$ cat src/rtl/controlador_botoes_pkg.sv
// -----------------------------------------------------------------------------
// controlador_botoes_pkg
// Definitions shared by the multi-channel button controller:
//   - estado_t : 2-bit encoding of the per-channel debounce FSM
//   - largura_cnt() : bit width needed to hold a counter value 0..max_val
// -----------------------------------------------------------------------------
package controlador_botoes_pkg;

    // Per-channel FSM states.
    //   SOLTO       : released, idle
    //   DEB_PRESS   : candidate press, counting stable active samples
    //   PRESSIONADO : accepted press (hold level high)
    //   DEB_SOLTA   : candidate release, hold still high while counting
    typedef enum logic [1:0] {
        SOLTO       = 2'd0,
        DEB_PRESS   = 2'd1,
        PRESSIONADO = 2'd2,
        DEB_SOLTA   = 2'd3
    } estado_t;

    // Width of a counter that must represent every value from 0 to max_val.
    // Never returns less than 1 so degenerate parameters still give a legal vector.
    function automatic int largura_cnt(input int max_val);
        if (max_val < 1) begin
            return 1;
        end else begin
            return $clog2(max_val + 1);
        end
    endfunction

endpackage

$ cat src/rtl/controlador_botao_canal.sv
// -----------------------------------------------------------------------------
// controlador_botao_canal
// One button channel: two-flop synchroniser, polarity normalisation, debounce
// FSM with press/release filtering and long-press detection.
//
// Ports:
//   clk        in   system clock, rising edge
//   rst        in   asynchronous active-high reset
//   b_in       in   raw asynchronous button pin
//   b_press    out  one-cycle pulse when a press is accepted
//   b_hold     out  level, high while the press is accepted (PRESSIONADO/DEB_SOLTA)
//   b_long     out  one-cycle pulse LONG_CYCLES cycles after b_press, once per press
//   b_release  out  one-cycle pulse when a release is accepted
// -----------------------------------------------------------------------------
module controlador_botao_canal
    import controlador_botoes_pkg::*;
#(
    parameter int DEBOUNCE_CYCLES = 16,
    parameter int LONG_CYCLES     = 200,
    parameter int ATIVO_BAIXO     = 1
) (
    input  logic clk,
    input  logic rst,
    input  logic b_in,
    output logic b_press,
    output logic b_hold,
    output logic b_long,
    output logic b_release
);

    localparam int CW = largura_cnt(DEBOUNCE_CYCLES);
    localparam int LW = largura_cnt(LONG_CYCLES);

    // The debounce counter starts at 1 on entry to a DEB state, so reaching
    // DEBOUNCE_CYCLES-1 means DEBOUNCE_CYCLES consecutive stable samples.
    localparam logic [CW-1:0] DEB_LIM  = CW'(DEBOUNCE_CYCLES - 1);
    localparam logic [CW-1:0] CNT_ZERO = CW'(0);
    localparam logic [CW-1:0] CNT_UM   = CW'(1);

    localparam logic [LW-1:0] LONG_MAX  = LW'(LONG_CYCLES);
    localparam logic [LW-1:0] LONG_ZERO = LW'(0);
    localparam logic [LW-1:0] LONG_UM   = LW'(1);

    // Pin level that means "not pressed"; synchroniser resets to it so that
    // reset release never looks like an edge.
    localparam logic PINO_INATIVO = (ATIVO_BAIXO != 0) ? 1'b1 : 1'b0;

    logic            sync1_q, sync1_d;
    logic            sync2_q, sync2_d;
    estado_t         estado_q, estado_d;
    logic [CW-1:0]   cnt_q, cnt_d;
    logic [LW-1:0]   long_q, long_d;
    logic            press_q, press_d;
    logic            hold_q, hold_d;
    logic            long_pulse_q, long_pulse_d;
    logic            release_q, release_d;

    logic            ativo_s;
    logic [LW-1:0]   long_inc_s;
    logic            long_chega_s;

    // Synchroniser next-state and polarity normalisation
    always_comb begin
        sync1_d = b_in;
        sync2_d = sync1_q;
        if (ATIVO_BAIXO != 0) begin
            ativo_s = ~sync2_q;
        end else begin
            ativo_s = sync2_q;
        end
    end

    // Saturating long-press counter and its single "reaches LONG_CYCLES" event
    always_comb begin
        if (long_q < LONG_MAX) begin
            long_inc_s = long_q + LONG_UM;
        end else begin
            long_inc_s = long_q;
        end
        // Saturation guarantees this is true on exactly one cycle per press.
        long_chega_s = (long_q == (LONG_MAX - LONG_UM));
    end

    // Debounce FSM next-state, counters and output pulses
    always_comb begin
        estado_d     = estado_q;
        cnt_d        = cnt_q;
        long_d       = long_q;
        press_d      = 1'b0;
        long_pulse_d = 1'b0;
        release_d    = 1'b0;

        case (estado_q)
            SOLTO: begin
                long_d = LONG_ZERO;
                if (ativo_s) begin
                    estado_d = DEB_PRESS;
                    cnt_d    = CNT_UM;
                end else begin
                    cnt_d    = CNT_ZERO;
                end
            end

            DEB_PRESS: begin
                if (!ativo_s) begin
                    // Bounce: drop back silently.
                    estado_d = SOLTO;
                    cnt_d    = CNT_ZERO;
                end else if (cnt_q >= DEB_LIM) begin
                    estado_d = PRESSIONADO;
                    cnt_d    = CNT_ZERO;
                    long_d   = LONG_ZERO;
                    press_d  = 1'b1;
                end else begin
                    cnt_d    = cnt_q + CNT_UM;
                end
            end

            PRESSIONADO: begin
                long_d       = long_inc_s;
                long_pulse_d = long_chega_s;
                if (!ativo_s) begin
                    estado_d = DEB_SOLTA;
                    cnt_d    = CNT_UM;
                end else begin
                    cnt_d    = CNT_ZERO;
                end
            end

            DEB_SOLTA: begin
                // Hold is still accepted here, so the long counter keeps going.
                long_d       = long_inc_s;
                long_pulse_d = long_chega_s;
                if (ativo_s) begin
                    // Release glitch: resume the press without new events.
                    estado_d = PRESSIONADO;
                    cnt_d    = CNT_ZERO;
                end else if (cnt_q >= DEB_LIM) begin
                    // Release wins over a coincident long event so the pulses
                    // stay mutually exclusive and nothing fires after release.
                    estado_d     = SOLTO;
                    cnt_d        = CNT_ZERO;
                    long_d       = LONG_ZERO;
                    long_pulse_d = 1'b0;
                    release_d    = 1'b1;
                end else begin
                    cnt_d    = cnt_q + CNT_UM;
                end
            end

            default: begin
                estado_d = SOLTO;
                cnt_d    = CNT_ZERO;
                long_d   = LONG_ZERO;
            end
        endcase

        // Hold follows the next state so it rises with b_press and falls with b_release.
        hold_d = (estado_d == PRESSIONADO) || (estado_d == DEB_SOLTA);
    end

    // Synchroniser, FSM state, counters and registered outputs
    always_ff @(posedge clk or posedge rst) begin
        if (rst) begin
            sync1_q      <= PINO_INATIVO;
            sync2_q      <= PINO_INATIVO;
            estado_q     <= SOLTO;
            cnt_q        <= CNT_ZERO;
            long_q       <= LONG_ZERO;
            press_q      <= 1'b0;
            hold_q       <= 1'b0;
            long_pulse_q <= 1'b0;
            release_q    <= 1'b0;
        end else begin
            sync1_q      <= sync1_d;
            sync2_q      <= sync2_d;
            estado_q     <= estado_d;
            cnt_q        <= cnt_d;
            long_q       <= long_d;
            press_q      <= press_d;
            hold_q       <= hold_d;
            long_pulse_q <= long_pulse_d;
            release_q    <= release_d;
        end
    end

    assign b_press   = press_q;
    assign b_hold    = hold_q;
    assign b_long    = long_pulse_q;
    assign b_release = release_q;

endmodule

$ cat src/rtl/controlador_botoes.sv
// -----------------------------------------------------------------------------
// controlador_botoes
// N_BOTOES independent debounced button channels feeding the game FSM with
// single-cycle events.
//
// Ports:
//   clk        in   system clock, rising edge
//   rst        in   asynchronous active-high reset
//   b_in       in   [N_BOTOES] raw asynchronous button pins
//   b_press    out  [N_BOTOES] one-cycle pulse per accepted press
//   b_hold     out  [N_BOTOES] level while a channel is accepted-pressed
//   b_long     out  [N_BOTOES] one-cycle pulse LONG_CYCLES after b_press
//   b_release  out  [N_BOTOES] one-cycle pulse per accepted release
// -----------------------------------------------------------------------------
module controlador_botoes
    import controlador_botoes_pkg::*;
#(
    parameter int N_BOTOES        = 4,
    parameter int DEBOUNCE_CYCLES = 16,
    parameter int LONG_CYCLES     = 200,
    parameter int ATIVO_BAIXO     = 1
) (
    input  logic                clk,
    input  logic                rst,
    input  logic [N_BOTOES-1:0] b_in,
    output logic [N_BOTOES-1:0] b_press,
    output logic [N_BOTOES-1:0] b_hold,
    output logic [N_BOTOES-1:0] b_long,
    output logic [N_BOTOES-1:0] b_release
);

    // Channels share nothing but clock and reset.
    for (genvar i = 0; i < N_BOTOES; i++) begin : g_canal
        controlador_botao_canal #(
            .DEBOUNCE_CYCLES (DEBOUNCE_CYCLES),
            .LONG_CYCLES     (LONG_CYCLES),
            .ATIVO_BAIXO     (ATIVO_BAIXO)
        ) u_canal (
            .clk       (clk),
            .rst       (rst),
            .b_in      (b_in[i]),
            .b_press   (b_press[i]),
            .b_hold    (b_hold[i]),
            .b_long    (b_long[i]),
            .b_release (b_release[i])
        );
    end

endmodule
$ cat config.mk
export PLATFORM = ihp-sg13g2
export DESIGN_NAME = controlador_botoes
export DESIGN_NICKNAME = d
export VERILOG_FILES = /design/src/rtl/controlador_botoes_pkg.sv /design/src/rtl/controlador_botao_canal.sv /design/src/rtl/controlador_botoes.sv
export SDC_FILE = /design/constraint.sdc
export NUM_CORES = 1
export LEC_CHECK = 0
export ABC_AREA = 1
export BUFFER_PORTS_ARGS = -buffer_cell sg13g2_buf_1
export CAP_MARGIN = 20
export CORE_ASPECT_RATIO = 2
export CORE_UTILIZATION = 53
export DETAILED_ROUTE_END_ITERATION = 8
export GPL_ROUTABILITY_DRIVEN = 1
export GPL_TIMING_DRIVEN = 0
export PLACE_DENSITY = 0.77
export SLEW_MARGIN = 20
export SYNTH_ARGS = -nofsm -noshare
export SYNTH_HDL_FRONTEND = slang
export SYNTH_SLANG_ARGS = --single-unit
export TNS_END_PERCENT = 30
$ cat constraint.sdc
create_clock -name clk -period 1.7 [get_ports clk]
set_input_delay 0.085 -clock clk [delete_from_list [all_inputs] [get_ports clk]]
set_output_delay 0.085 -clock clk [all_outputs]
set_load 0.1 [all_outputs]
* After elaboration in Yosys (flattened, before gate mapping) *
Index checks and enable logic that the tools add are counted.

operators by class
  add/sub/neg operators = 8
  multipliers = 0
  div/mod/pow operators = 0
  magnitude comparators = 8
  eq/ne operators = 32
  shift operators = 0
  mux-type cells = 108
  bitwise gates (word level) = 0
  reductions and logical operators = 12

operators by type and width
  cell                                                                count
  two-way mux 8 bit                                                   20
  one-hot mux 8 bit (4 select lines)                                  4
  one-hot mux 5 bit (4 select lines)                                  4
  two-way mux 5 bit                                                   12
  two-way mux 2 bit                                                   24
  two-way mux 1 bit                                                   36
  adder 8 x 1 -> 8 bit (second input constant)                        4
  == test 2 bit (second input constant)                               16
  == test 8 bit (second input constant)                               4
  less-than comparator 8 bit (second input constant)                  4
  one-hot mux 2 bit (4 select lines)                                  4
  adder 5 x 1 -> 5 bit (second input constant)                        4
  greater-or-equal comparator 5 x 4 -> 1 bit (second input constant)  4
  == test 2 x 1 -> 1 bit (second input constant)                      4
  logical NOT 2 bit                                                   4
  != test 2 x 1 -> 1 bit (second input constant)                      4
  != test 2 bit (second input constant)                               4
  one-hot mux 1 bit (2 select lines)                                  4
  AND reduction 2 bit                                                 4
  logical OR 1 bit                                                    4

word-level totals
  register bits = 84
  latch bits = 0
  RAM bits = 0
  ROM bits = 0
  input bits = 6
  output and inout bits = 16
  logic and storage cells = 204
  memories = 0

* Depth between registers and ports, before layout *
Gate-level depths: netlist of the first run.

  depth after elaboration = 6
  mapped depth = 9
  gate-level depth less buffers = 9

* By module *
From an unflattened synthesis of the first run, not the netlist that was laid out.

second synthesis, totals
  cells, all modules = 428
  area, all modules = 6722.4 um^2

by module, submodules not included
  module                                            times used  cells an instance  area an instance (um^2)  sequential area each (um^2)
  controlador_botao_canal (g_canal[0].u_canal ...)  3           106                1676.5                   930.8
  controlador_botao_canal (g_canal[3].u_canal)      1           110                1692.8                   930.8

* Worst setup path before layout of the first run *
OpenSTA, ideal clock, no wires.

  kind = register -> register
  start point = register g_canal[3].u_canal.cnt_q[0]
  end point = register g_canal[3].u_canal.long_q[7]
  setup time = 121 ps
  arrival time = 744 ps
  required time = 1579 ps
  setup slack = 835 ps
  stages on the path, launching flop included = 9
  buffers on the path = 0
  clock period less this slack = 865 ps
  cells stage by stage = dfrbpq_1 -> nand2_2 -> inv_4 -> nand3_1 -> nand2b_1 -> nand2_2 -> inv_4 -> nor2_2 -> a21oi_2

between the ends
  cells in the longest elaborated chain, start to end = 4
  elaborated cells between the ends (all ways) = 6
  classes of those cells = 1 x order compare; 1 x eq/ne; 3 x mux; 1 x reduce/logical

RTL lines
  item                                            line                                                            RTL
  start, declared                                 controlador_botao_canal.sv:51                                   logic [CW-1:0] cnt_q, cnt_d;
  start signal, assigned                          controlador_botao_canal.sv:178                                  cnt_q <= cnt_d;
  greater-or-equal comparator 5 x 4 -> 1 bit (*)  controlador_botao_canal.sv:109, controlador_botao_canal.sv:138
  two-way mux 8 bit                               controlador_botao_canal.sv:138                                  end else if (cnt_q >= DEB_LIM) begin
  two-way mux 8 bit                               controlador_botao_canal.sv:134                                  if (ativo_s) begin
  one-hot mux 8 bit (4 select lines)              controlador_botao_canal.sv:93                                   case (estado_q)
  end signal, assigned                            controlador_botao_canal.sv:179                                  long_q <= long_d;
  end, declared                                   controlador_botao_canal.sv:52                                   logic [LW-1:0] long_q, long_d;

Every way passes the cells marked *; elsewhere a longest branch is shown, timed or not.
A chain may end at the register's enable or synchronous reset.

* Worst setup path after layout of the first run *
  start point = register g_canal[2].u_canal.long_q[0]
  end point = register g_canal[2].u_canal.long_q[6]

between the ends
  cells in the longest elaborated chain, start to end = 5
  elaborated cells between the ends (all ways) = 6
  classes of those cells = 1 x add/sub; 1 x order compare; 4 x mux

RTL lines
  item                                                                line                                                          RTL
  start, declared                                                     controlador_botao_canal.sv:52
  start signal, assigned                                              controlador_botao_canal.sv:179
  adder 8 x 1 -> 8 bit or less-than comparator 8 bit (tied branches)  controlador_botao_canal.sv:76, controlador_botao_canal.sv:75
  two-way mux 8 bit (*)                                               controlador_botao_canal.sv:75                                 if (long_q < LONG_MAX) begin
  two-way mux 8 bit                                                   controlador_botao_canal.sv:138
  two-way mux 8 bit                                                   controlador_botao_canal.sv:134
  one-hot mux 8 bit (4 select lines) (*)                              controlador_botao_canal.sv:93

Marked as above.

==> reports/qor.yml, run 1 <==
status:
  violations: "max-fanout violations"
  status: "finished with violations"
clock_tree:
  htree_num_levels: 4
  postCtsHoldBufs: 4
  cts_root_buf: "buf_8"
  cts_tree: "done"
  clk_pin_slew_ns: 0.03
  cts-resized-gates: 0
  postCtsSetupBuffers: 0
  cts_sinks: 76
  numCtsBuffers: 17
  clockBufferDepth: 2
  clock_latency_ns: 0.29
synthesis:
  avgSynthCellArea_um2: 16.0
  seq_area_frac_synth: 0.568
  synthTopCellsByCount: "nand2_1, dfrbpq_1, inv_1, nor2_1, o21ai_1"
  synth-xor-area-share: 0.0443
  synth_cell_type_count: 26
  yosys_warnings: 1
  yosys.cell_count.top_type: "nand2_1"
  synth_top_area_frac: 0.568
  yosys.area_share.simple: 0.256
  synth_ff_type: "dfrbpq_1"
  yosysTopAreaCell: "dfrbpq_1"
  synthTopCellsByArea: "dfrbpq_1, nand2_1, inv_1"
  synth_compound_area_frac: 0.0598
  synth_nets: 417
  synthMuxAreaShare: 0
  syn_inst: 411
  netlist_area_um2: 6560
  synth_comb_area_leader: "simple AND/OR/NAND/NOR gates"
  synth-seq-cells: 76
power:
  ir_drop_mv: 15.6
  switchingPower_mw: 0.658
  sw_frac_of_total: 0.144
  intPower_mw: 3.91
  clkPwrFrac: 0.432
  power_leakage_nw: 332
  pwr_density_cell_nw_per_um2: 599
  seq_power_share: 0.542
  combPwrFrac: 0.026
die:
  placementRows: 41
  num_tap_cells: 0
  fp.dieH_um: 192
  core_area_um2: 12100
  dieArea_um2: 21900
  die_x_um: 114
  start_util: 0.541
  ios: 22
global_routing:
  globalRouteTotalUtil: 0.0659
  antenna_found_initial: 0
  grt_max_degree: 17
  grt_overflow: 0
  grt_pass1_vias: 2612
  grtUsagemetal4: 0
  grt_use_metal3: 0.0824
  top_usage_layer: "Metal2"
  grt_pass1_wl_mm: 15.7
  use_metal2: 0.193
timing:
  setup_ws_ns: 0.634
  finalHoldViolCount: 0
  slew_headroom: 0.829
  clock_skew_ns: 0.00451
  slew_violations: 0
  drv_fanout: 1
  hold_slack_ns: 0.192
  period_needed_ns: 1.07
  tightest_slew_ns: 0.428
  rsz0062_at_grt: "false"
  setup_viol: 0
  fmax_mhz: 938
  fin_crit_sh: 0.627
place:
  place_ws_ns: 0.601
  portBuffers: 21
  globalplace.congestion: 0.454
  dp_hpwl_mm: 6.96
final_layout:
  final_nets: 473
  synthToLayoutAreaGrowth_pct: 16.4
  drive_gt1_frac: 0.113
  insertedDiodeCount: 0
  final_core_util: 0.630
detailed_routing:
  drt_pass1_iterations: 4
  wl_per_cell_um: 20.0
  vias_per_cell: 5.68
  ant_nets: 0
  metal4WireLength_um: 187
  drt-metal2-wl_mm: 6.11
  drc_errors: 0
  route.metal3.wl_mm: 3.09
  vias: 2666
  wl_mm: 9.38
  drtIter0Drc: 196
setup_path:
  crit_path_end_kind: "flop"
  required_ns: 1.87
  r2r_slack_ns: 0.63
  crit_arrival_ns: 1.23
  reg2reg_depth: 7
  path_max_fanout: 4
  reg2reg_to: "g_canal[2].u_canal.long_q[6]$_DFFE_PP0P_"
  path_class: "flop to flop"
  reg2reg_from: "g_canal[2].u_canal.long_q[0]$_DFFE_PP0P_"
  start_kind: "flop"
run:
  maxCapViolations: 0
hold_path:
  min_path_type: "flop to flop"
  worstHoldPathCells: 0
  holdPathEnd: "g_canal[3].u_canal.sync2_q$_DFF_PP1_"
  worstHoldStart: "g_canal[3].u_canal.sync1_q$_DFF_PP1_"
==> cells by family after synthesis <==
group / Yosys count
xor+xnor: 20
buf+inv: 77
simple gates: 196
compound gates: 42
flops: 76
==> metrics by stage <==
stage               TNS [ns]  power (mW)  area (µm²)  cells
global route               0        4.69        7640    469
global placement      -29.73        2.61        6710    432
detailed placement         0        2.61        6800    444
CTS                        0        4.60        7640    469
finish                     0        4.57        7640    469
floorplan                  0        2.58        6560    411
==> area by class of cell <==
cell class / count / area, µm²
fill: 605 / 4490
sequential: 76 / 3720
multi-input combinational: 258 / 2360
clock buffer: 17 / 749
inverter: 61 / 357
timing repair buffer: 37 / 305
buffer: 16 / 116
clock inverter: 4 / 21.8
==> registers in the layout, indices dropped and copies added (netlist names) <==
| name | flops |
|---|---|
| g_canal.u_canal.sync1_q | 4 |
| g_canal.u_canal.sync2_q | 4 |
| g_canal.u_canal.b_press | 4 |
| g_canal.u_canal.long_q | 32 |
| g_canal.u_canal.b_long | 4 |
| g_canal.u_canal.cnt_q | 16 |
| g_canal.u_canal.estado_q | 8 |
| g_canal.u_canal.b_release | 4 |
==> power by group through the flow <==
stage / clock [mW] / combinational (mW) / sequential [mW]
after floorplan: 0 / 0.0822 / 2.50
after global placement: 0 / 0.103 / 2.50
after detailed placement: 0 / 0.113 / 2.50
after CTS: 2.01 / 0.119 / 2.48
after global routing: 2.08 / 0.133 / 2.48
final: 1.97 / 0.119 / 2.48
==> worst max-delay path, cell delays in order (launching register included) <==
cell	delay (ns)
dfrbpq_1	0.22
nand3_1	0.14
inv_1	0.07
nand3b_1	0.16
xnor2_1	0.15
nand2_1	0.09
nand2_1	0.05
nand2_1	0.06
==> worst max-delay path by stage <==
stage                                                  start                                        to  slack [ns]  cells after the start
finish              g_canal[2].u_canal.long_q[0]$_DFFE_PP0P_  g_canal[2].u_canal.long_q[6]$_DFFE_PP0P_        0.63                      7
detailed placement                                       rst       g_canal[2].u_canal.b_long$_DFF_PP0_        0.60                      5
floorplan                                                rst       g_canal[0].u_canal.b_long$_DFF_PP0_        0.09                      1
global placement                                         rst  g_canal[0].u_canal.long_q[4]$_DFFE_PP0P_       -0.42                      2
global route        g_canal[2].u_canal.long_q[0]$_DFFE_PP0P_  g_canal[2].u_canal.long_q[6]$_DFFE_PP0P_        0.56                      7
CTS                 g_canal[1].u_canal.estado_q[1]$_DFF_PP0_                                 b_hold[1]        0.62                      2
==> metal layers <==
metal	vias to the layer above	share of wire
Metal5	-	0
Metal4	0	0.020
Metal3	51	0.33
Metal2	1157	0.65
Metal1	1458	-
==> cell usage in the layout, fill, tap and decap left out <==
cell type and count:
nand2_1 84, dfrbpq_1 76, inv_1 55, buf_1 49
nor2_1 26, o21ai_1 25, nand3_1 23, xnor2_1 16
buf_16 16, a21oi_1 15, nand2_2 12, nand2b_1 9
inv_2 8, nor3_1 8, nor2b_1 6, nor2_2 4
nand3b_1 4, nand2b_2 4, xor2_1 4, nand4_1 4
nor4_1 4, dlygate4sd3_1 4, nor3_2 2, inv_4 2
and2_1 2, nor2b_2 2, or2_1 2, a21oi_2 2
buf_8 1
Power figures use the tool's default switching activity.
==> inputs of run 2 (changes only) <==
==> constraint.sdc (replaced) <==
create_clock -name clk -period 0.9 [get_ports clk]
set_input_delay 0.045 -clock clk [delete_from_list [all_inputs] [get_ports clk]]
set_output_delay 0.045 -clock clk [all_outputs]
set_load 0.1 [all_outputs]
==> reports/qor.yml, run 2 (same netlist as run 1, synthesis figures left out) <==
clock_tree:
  cts_root_buf: "buf_8"  # unchanged
  cts_tree: "done"  # unchanged
  cts_sinks: 76  # unchanged
  numCtsBuffers: 17  # unchanged
  htree_num_levels: 4  # unchanged
  clk_pin_slew_ns: 0.03  # about the same
  clockBufferDepth: 2  # unchanged
  clock_latency_ns: 0.29  # about the same
setup_path:
  crit_end: "g_canal[0].u_canal.long_q[6]$_DFFE_PP0P_"  # was g_canal[2].u_canal.long_q[6]$_DFFE_PP0P_
  reg2reg_to: "g_canal[0].u_canal.long_q[6]$_DFFE_PP0P_"  # was g_canal[2].u_canal.long_q[6]$_DFFE_PP0P_
  path_class: "flop to flop"  # unchanged
  critPathLaunch: "g_canal[0].u_canal.long_q[0]$_DFFE_PP0P_"  # was g_canal[2].u_canal.long_q[0]$_DFFE_PP0P_
  start_kind: "flop"  # unchanged
  required_ns: 1.08  # was 1.87 ns
  crit_path_end_kind: "flop"  # unchanged
  reg2reg_depth: 9  # was 7
  crit_arrival_ns: 1.13  # was 1.23 ns
  r2r_slack_ns: -0.05  # was 0.63 ns
  path_max_fanout: 4  # unchanged
  reg2reg_from: "g_canal[0].u_canal.long_q[0]$_DFFE_PP0P_"  # was g_canal[2].u_canal.long_q[0]$_DFFE_PP0P_
detailed_routing:
  vias: 3029  # was 2666
  drtIter0Drc: 230  # was 196
  drt_pass1_iterations: 4  # unchanged
  drc_errors: 0  # unchanged
  ant_nets: 0  # unchanged
  wl_mm: 11.0  # was 9.38 mm
  wl_per_cell_um: 21.0  # was 20.0 µm
  vias_per_cell: 5.76  # was 5.68
timing:
  period_needed_ns: 0.950  # was 1.07 ns
  rsz0062_at_grt: "true"  # was false
  tightest_slew_ns: 0.267  # was 0.428 ns
  fin_crit_sh: 1.06  # was 0.627
  setup_ws_ns: -0.0505  # was 0.634 ns
  fmax_mhz: 1050  # was 938 MHz
  slew_violations: 0  # unchanged
  slew_headroom: 0.894  # was 0.829
  clock_skew_ns: 0.00441  # was 0.00451 ns
  finalHoldViolCount: 0  # unchanged
  drv_fanout: 1  # unchanged
  hold_slack_ns: 0.150  # was 0.192 ns
  setup_viol: 24  # was 0
global_routing:
  top_usage_layer: "Metal2"  # unchanged
  use_metal2: 0.201  # was 0.193
  grt_overflow: 0  # unchanged
  antenna_found_initial: 0  # unchanged
  grt_pass1_vias: 2812  # was 2612
  grt_use_metal3: 0.0871  # was 0.0824
  globalRouteTotalUtil: 0.0698  # was 0.0659
  grt_max_degree: 17  # unchanged
  grtUsagemetal4: 0.00299  # was 0
  grt_pass1_wl_mm: 16.7  # was 15.7 mm
status:
  status: "finished with violations"  # unchanged
  violations: "max-fanout violations, negative setup slack"  # was max-fanout violations
power:
  power_leakage_nw: 297  # was 332 nW
  pwr_density_cell_nw_per_um2: 1040  # was 599 nW/µm²
  ir_drop_mv: 10.5  # was 15.6 mV
final_layout:
  reg_top3: "g_canal.u_canal.long_q (32), g_canal.u_canal.cnt_q (16), g_canal.u_canal.estado_q (8)"  # unchanged
  synthToLayoutAreaGrowth_pct: 27.5  # was 16.4%
  insertedDiodeCount: 0  # unchanged
  top_register: "g_canal.u_canal.long_q"  # unchanged
  final_common_cell: "buf_1"  # was nand2_1
  final_nets: 530  # was 473
  largest_register_ffs: 32  # unchanged
  drive_gt1_frac: 0.287  # was 0.113
  num-fill-cells: 552  # was 605
  final_cell_mix: "buf_1, nand2_1, dfrbpq_1, inv_1, nand2_2"  # was nand2_1, dfrbpq_1, inv_1, buf_1, nor2_1
  final_core_util: 0.690  # was 0.630
die:
  placementRows: 41  # unchanged
  dieArea_um2: 21900  # unchanged
  start_util: 0.541  # unchanged
  fp.dieH_um: 192  # unchanged
  num_tap_cells: 0  # unchanged
  core_area_um2: 12100  # unchanged
  ios: 22  # unchanged
  die_x_um: 114  # unchanged
hold_path:
  min_path_type: "primary input to asynchronous set/reset pin"  # was flop to flop
place:
  portBuffers: 21  # unchanged
  globalplace.congestion: 0.465  # was 0.454
  dp_hpwl_mm: 6.85  # was 6.96 mm
run:
  maxCapViolations: 0  # unchanged
==> run 2: cell types whose count changed in the layout (fill, tap and decap cells not counted), moves of 5 or more <==
cell	change
dfrbpq_2	+29
dfrbpq_1	-29
nand2_2	+26
nand2_1	-26
inv_2	+5
buf_1	+34
inv_4	+7
buf_2	+20
inv_1	-12
==> run 2: worst min path at each step <==
stage | startpoint | to | slack [ns] | depth (start not counted)
floorplan | b_in[0] | g_canal[0].u_canal.sync1_q$_DFF_PP1_ | 0.1 | 1
global placement | b_in[3] | g_canal[3].u_canal.sync1_q$_DFF_PP1_ | 0.15 | 2
detailed placement | b_in[1] | g_canal[1].u_canal.sync1_q$_DFF_PP1_ | 0.15 | 2
CTS | rst | g_canal[2].u_canal.long_q[4]$_DFFE_PP0P_ | 0.15 | 3
global route | rst | g_canal[2].u_canal.long_q[4]$_DFFE_PP0P_ | 0.18 | 3
finish | rst | g_canal[2].u_canal.long_q[4]$_DFFE_PP0P_ | 0.15 | 3
==> run 2: critical path, stage by stage, from the launching register on <==
cell	delay (ns)
dfrbpq_2	0.19
nand2_2	0.07
nor3_2	0.16
buf_1	0.11
nand3_1	0.08
nand2_1	0.05
nand2_1	0.06
nand2_1	0.04
nand2_1	0.04
nand2_1	0.03
==> run 2: repair_timing <==
| item | 4_1_cts | 5_1_grt |
|---|---|---|
| hold buffers | 4 | 0 |
| endpoints found under the setup margin | 63 | 52 |
| pin swaps | 14 | 33 |
| resized for setup | 49 | 52 |
| setup buffers | 24 | 34 |
| hold endpoints to repair | 4 | 0 |
==> run 2: cell type report <==
| class | instances | area (µm²) | share of cell area |
|---|---|---|---|
| Clock inverter | 4 | 21.8 | 0.00260 |
| Timing Repair Buffer | 94 | 786 | 0.0939 |
| Buffer | 16 | 116 | 0.0139 |
| Clock buffer | 17 | 749 | 0.0896 |
| Inverter | 61 | 405 | 0.0484 |
| Multi-Input combinational cell | 258 | 2510 | 0.300 |
| Sequential cell | 76 | 3780 | 0.452 |
==> run 2: report_power, final <==
part	internal, mW	switching, mW
registers	4.66	0.0328
clock network	2.67	1.07
logic	0.0996	0.177
total	7.43	1.28
==> run 2: per-stage QoR <==
step           instances  setup slack [ns]  instance area (µm²)  power [mW]  TNS (ns)
4_1_cts              493           -0.0577                 7950        8.73    -0.381
3_5_place_dp         444            -0.321                 6800        4.94     -9.39
2_1_floorplan        411            0.0351                 6560        4.86         0
6_report             526           -0.0505                 8360        8.71    -0.442
3_3_place_gp         432           -0.0832                 6720        4.91     -1.18
5_1_grt              526            -0.128                 8360        8.92     -2.92
==> run 2: routing by layer <==
| layer | share of wire | wire length [µm] |
|---|---|---|
| Metal3 | 0.33 | 3670 |
| Metal5 | 0 | 0 |
| Metal2 | 0.62 | 6790 |
| Metal4 | 0.053 | 580 |
==> inputs of run 3 (changes only) <==
--- a/config.mk
+++ b/config.mk
@@ -9,7 +9,7 @@
 export BUFFER_PORTS_ARGS = -buffer_cell sg13g2_buf_1
 export CAP_MARGIN = 20
 export CORE_ASPECT_RATIO = 2
-export CORE_UTILIZATION = 53
+export CORE_UTILIZATION = 55
 export DETAILED_ROUTE_END_ITERATION = 8
 export GPL_ROUTABILITY_DRIVEN = 1
 export GPL_TIMING_DRIVEN = 0
==> constraint.sdc (replaced) <==
create_clock -name clk -period 1.15 [get_ports clk]
set_input_delay 0.0575 -clock clk [delete_from_list [all_inputs] [get_ports clk]]
set_output_delay 0.0575 -clock clk [all_outputs]
set_load 0.1 [all_outputs]
==> reports/qor.yml, run 3 (same netlist as run 1, synthesis figures left out) <==
status:
  status: "finished with violations"  # unchanged
  violations: "max-fanout violations"  # was max-fanout violations, negative setup slack
final_layout:
  final_core_util: 0.658  # was 0.690
  insertedDiodeCount: 0  # unchanged
  final_cell_mix: "nand2_1, dfrbpq_1, inv_1, buf_1, nor2_1"  # was buf_1, nand2_1, dfrbpq_1, inv_1, nand2_2
  final_common_cell: "nand2_1"  # was buf_1
  reg_top3: "g_canal.u_canal.long_q (32), g_canal.u_canal.cnt_q (16), g_canal.u_canal.estado_q (8)"  # unchanged
  final_nets: 473  # was 530
  drive_gt1_frac: 0.115  # was 0.287
  fin_area_um2: 7640  # was 8360 µm²
  top_register: "g_canal.u_canal.long_q"  # unchanged
  num-fill-cells: 583  # was 552
  synthToLayoutAreaGrowth_pct: 16.4  # was 27.5%
  largest_register_ffs: 32  # unchanged
clock_tree:
  postCtsHoldBufs: 4  # unchanged
  cts_root_buf: "buf_8"  # unchanged
  clk_pin_slew_ns: 0.03  # about the same
  htree_num_levels: 4  # unchanged
  numCtsBuffers: 17  # unchanged
  cts_tree: "done"  # unchanged
  clock_latency_ns: 0.29  # about the same
  cts_sinks: 76  # unchanged
  clockBufferDepth: 2  # unchanged
  cts-resized-gates: 0  # was 49
  postCtsSetupBuffers: 0  # was 24
detailed_routing:
  route.metal3.wl_mm: 3.10  # was 3.67 mm
  vias_per_cell: 5.62  # was 5.76
  drt_pass1_iterations: 4  # unchanged
  wl_per_cell_um: 19.3  # was 21.0 µm
  wl_mm: 9.04  # was 11.0 mm
  vias: 2634  # was 3029
  topRoutingLayerUsed: "Metal4"  # unchanged
  drc_errors: 0  # unchanged
  drt-metal2-wl_mm: 5.67  # was 6.79 mm
  ant_nets: 0  # unchanged
  metal4WireLength_um: 278  # was 580 µm
  drtIter0Drc: 180  # was 230
die:
  fp.dieH_um: 189  # was 192 µm
  placementRows: 40  # was 41
  ios: 22  # unchanged
  num_tap_cells: 0  # unchanged
  die_x_um: 112  # was 114 µm
  dieArea_um2: 21300  # was 21900 µm²
  core_area_um2: 11600  # was 12100 µm²
  start_util: 0.565  # was 0.541
setup_path:
  reg2reg_from: "g_canal[1].u_canal.cnt_q[0]$_DFF_PP0_"  # was g_canal[0].u_canal.long_q[0]$_DFFE_PP0P_
  r2r_slack_ns: 0.13  # was -0.05 ns
  reg2reg_depth: 9  # unchanged
  critPathLaunch: "g_canal[1].u_canal.cnt_q[0]$_DFF_PP0_"  # was g_canal[0].u_canal.long_q[0]$_DFFE_PP0P_
  path_class: "flop to flop"  # unchanged
  start_kind: "flop"  # unchanged
  crit_arrival_ns: 1.19  # was 1.13 ns
  crit_path_end_kind: "flop"  # unchanged
  reg2reg_to: "g_canal[1].u_canal.long_q[4]$_DFFE_PP0P_"  # was g_canal[0].u_canal.long_q[6]$_DFFE_PP0P_
  required_ns: 1.32  # was 1.08 ns
  path_max_fanout: 8  # was 4
timing:
  tightest_slew_ns: 0.426  # was 0.267 ns
  slew_violations: 0  # unchanged
  finalHoldViolCount: 0  # unchanged
  tns_ns: 0  # was -0.442 ns
  fmax_mhz: 984  # was 1050 MHz
  clock_skew_ns: 0.00738  # was 0.00441 ns
  setup_ws_ns: 0.133  # was -0.0505 ns
  period_needed_ns: 1.02  # was 0.950 ns
  slew_headroom: 0.830  # was 0.894
  drv_fanout: 1  # unchanged
  setup_viol: 0  # was 24
  fin_crit_sh: 0.884  # was 1.06
  rsz0062_at_grt: "false"  # was true
power:
  ir_drop_mv: 7.30  # was 10.5 mV
  power_leakage_nw: 293  # was 297 nW
  pwr_density_cell_nw_per_um2: 884  # was 1040 nW/µm²
place:
  portBuffers: 21  # unchanged
  placed_area_um2: 6800  # about the same
  place_ws_ns: 0.0902  # was -0.321 ns
  dp_hpwl_mm: 6.75  # was 6.85 mm
  globalplace.congestion: 0.466  # was 0.465
global_routing:
  grt_overflow: 0  # unchanged
  grt_max_degree: 17  # unchanged
  globalRouteTotalUtil: 0.0645  # was 0.0698
  grt_pass1_wl_mm: 15.3  # was 16.7 mm
  antenna_found_initial: 0  # unchanged
  grt_pass1_vias: 2624  # was 2812
run:
  maxCapViolations: 0  # unchanged
hold_path:
  min_path_type: "primary input to asynchronous set/reset pin"  # unchanged
==> run 3: worst max path at each step <==
| stage | slack [ns] | endpoint | depth (start not counted) |
|---|---|---|---|
| floorplan | 0.22 | g_canal[0].u_canal.b_long$_DFF_PP0_ | 1 |
| global placement | -0.09 | g_canal[2].u_canal.long_q[0]$_DFFE_PP0P_ | 2 |
| detailed placement | 0.09 | g_canal[1].u_canal.b_long$_DFF_PP0_ | 5 |
| CTS | 0.12 | b_hold[0] | 2 |
| global route | 0.01 | g_canal[1].u_canal.long_q[4]$_DFFE_PP0P_ | 9 |
| finish | 0.13 | g_canal[1].u_canal.long_q[4]$_DFFE_PP0P_ | 9 |
==> run 3: critical path, stage by stage (launching register included) <==
cell and delay [ns]:
dfrbpq_1 0.21, nand2_2 0.08, inv_1 0.05, nand2_1 0.09
nor2_2 0.11, nand2_1 0.08, nand2_1 0.08, inv_2 0.09
a21oi_1 0.08, a21oi_1 0.04
==> run 3: routing by layer <==
layer   GRT usage  vias up
Metal5          0        -
Metal4    0.00219        0
Metal2      0.185     1116
Metal3     0.0825       57
Metal1          -     1461
==> run 3: layout make-up <==
cell class                      count  area, µm²  share of cell area
Timing Repair Buffer               37        305              0.0399
Multi-Input combinational cell    258       2360               0.309
Clock inverter                      4       21.8             0.00285
Buffer                             16        116              0.0152
Clock buffer                       17        749              0.0981
Sequential cell                    76       3720               0.488
Inverter                           61        359              0.0470
==> run 3: where the power goes <==
group | internal, mW | switching (mW) | total, mW
sequential | 3.64 | 0.0261 | 3.66
clock | 2.09 | 0.826 | 2.91
combinational | 0.0593 | 0.116 | 0.175
total | 5.78 | 0.968 | 6.75
==> run 3: metrics by stage <==
stage | hold slack [ns] | total power, mW | std cells
after global placement | 0.165 | 3.85 | 432
after floorplan | 0.108 | 3.81 | 411
after CTS | 0.164 | 6.80 | 469
after global routing | 0.187 | 6.93 | 469
final | 0.158 | 6.75 | 469
after detailed placement | 0.165 | 3.86 | 444
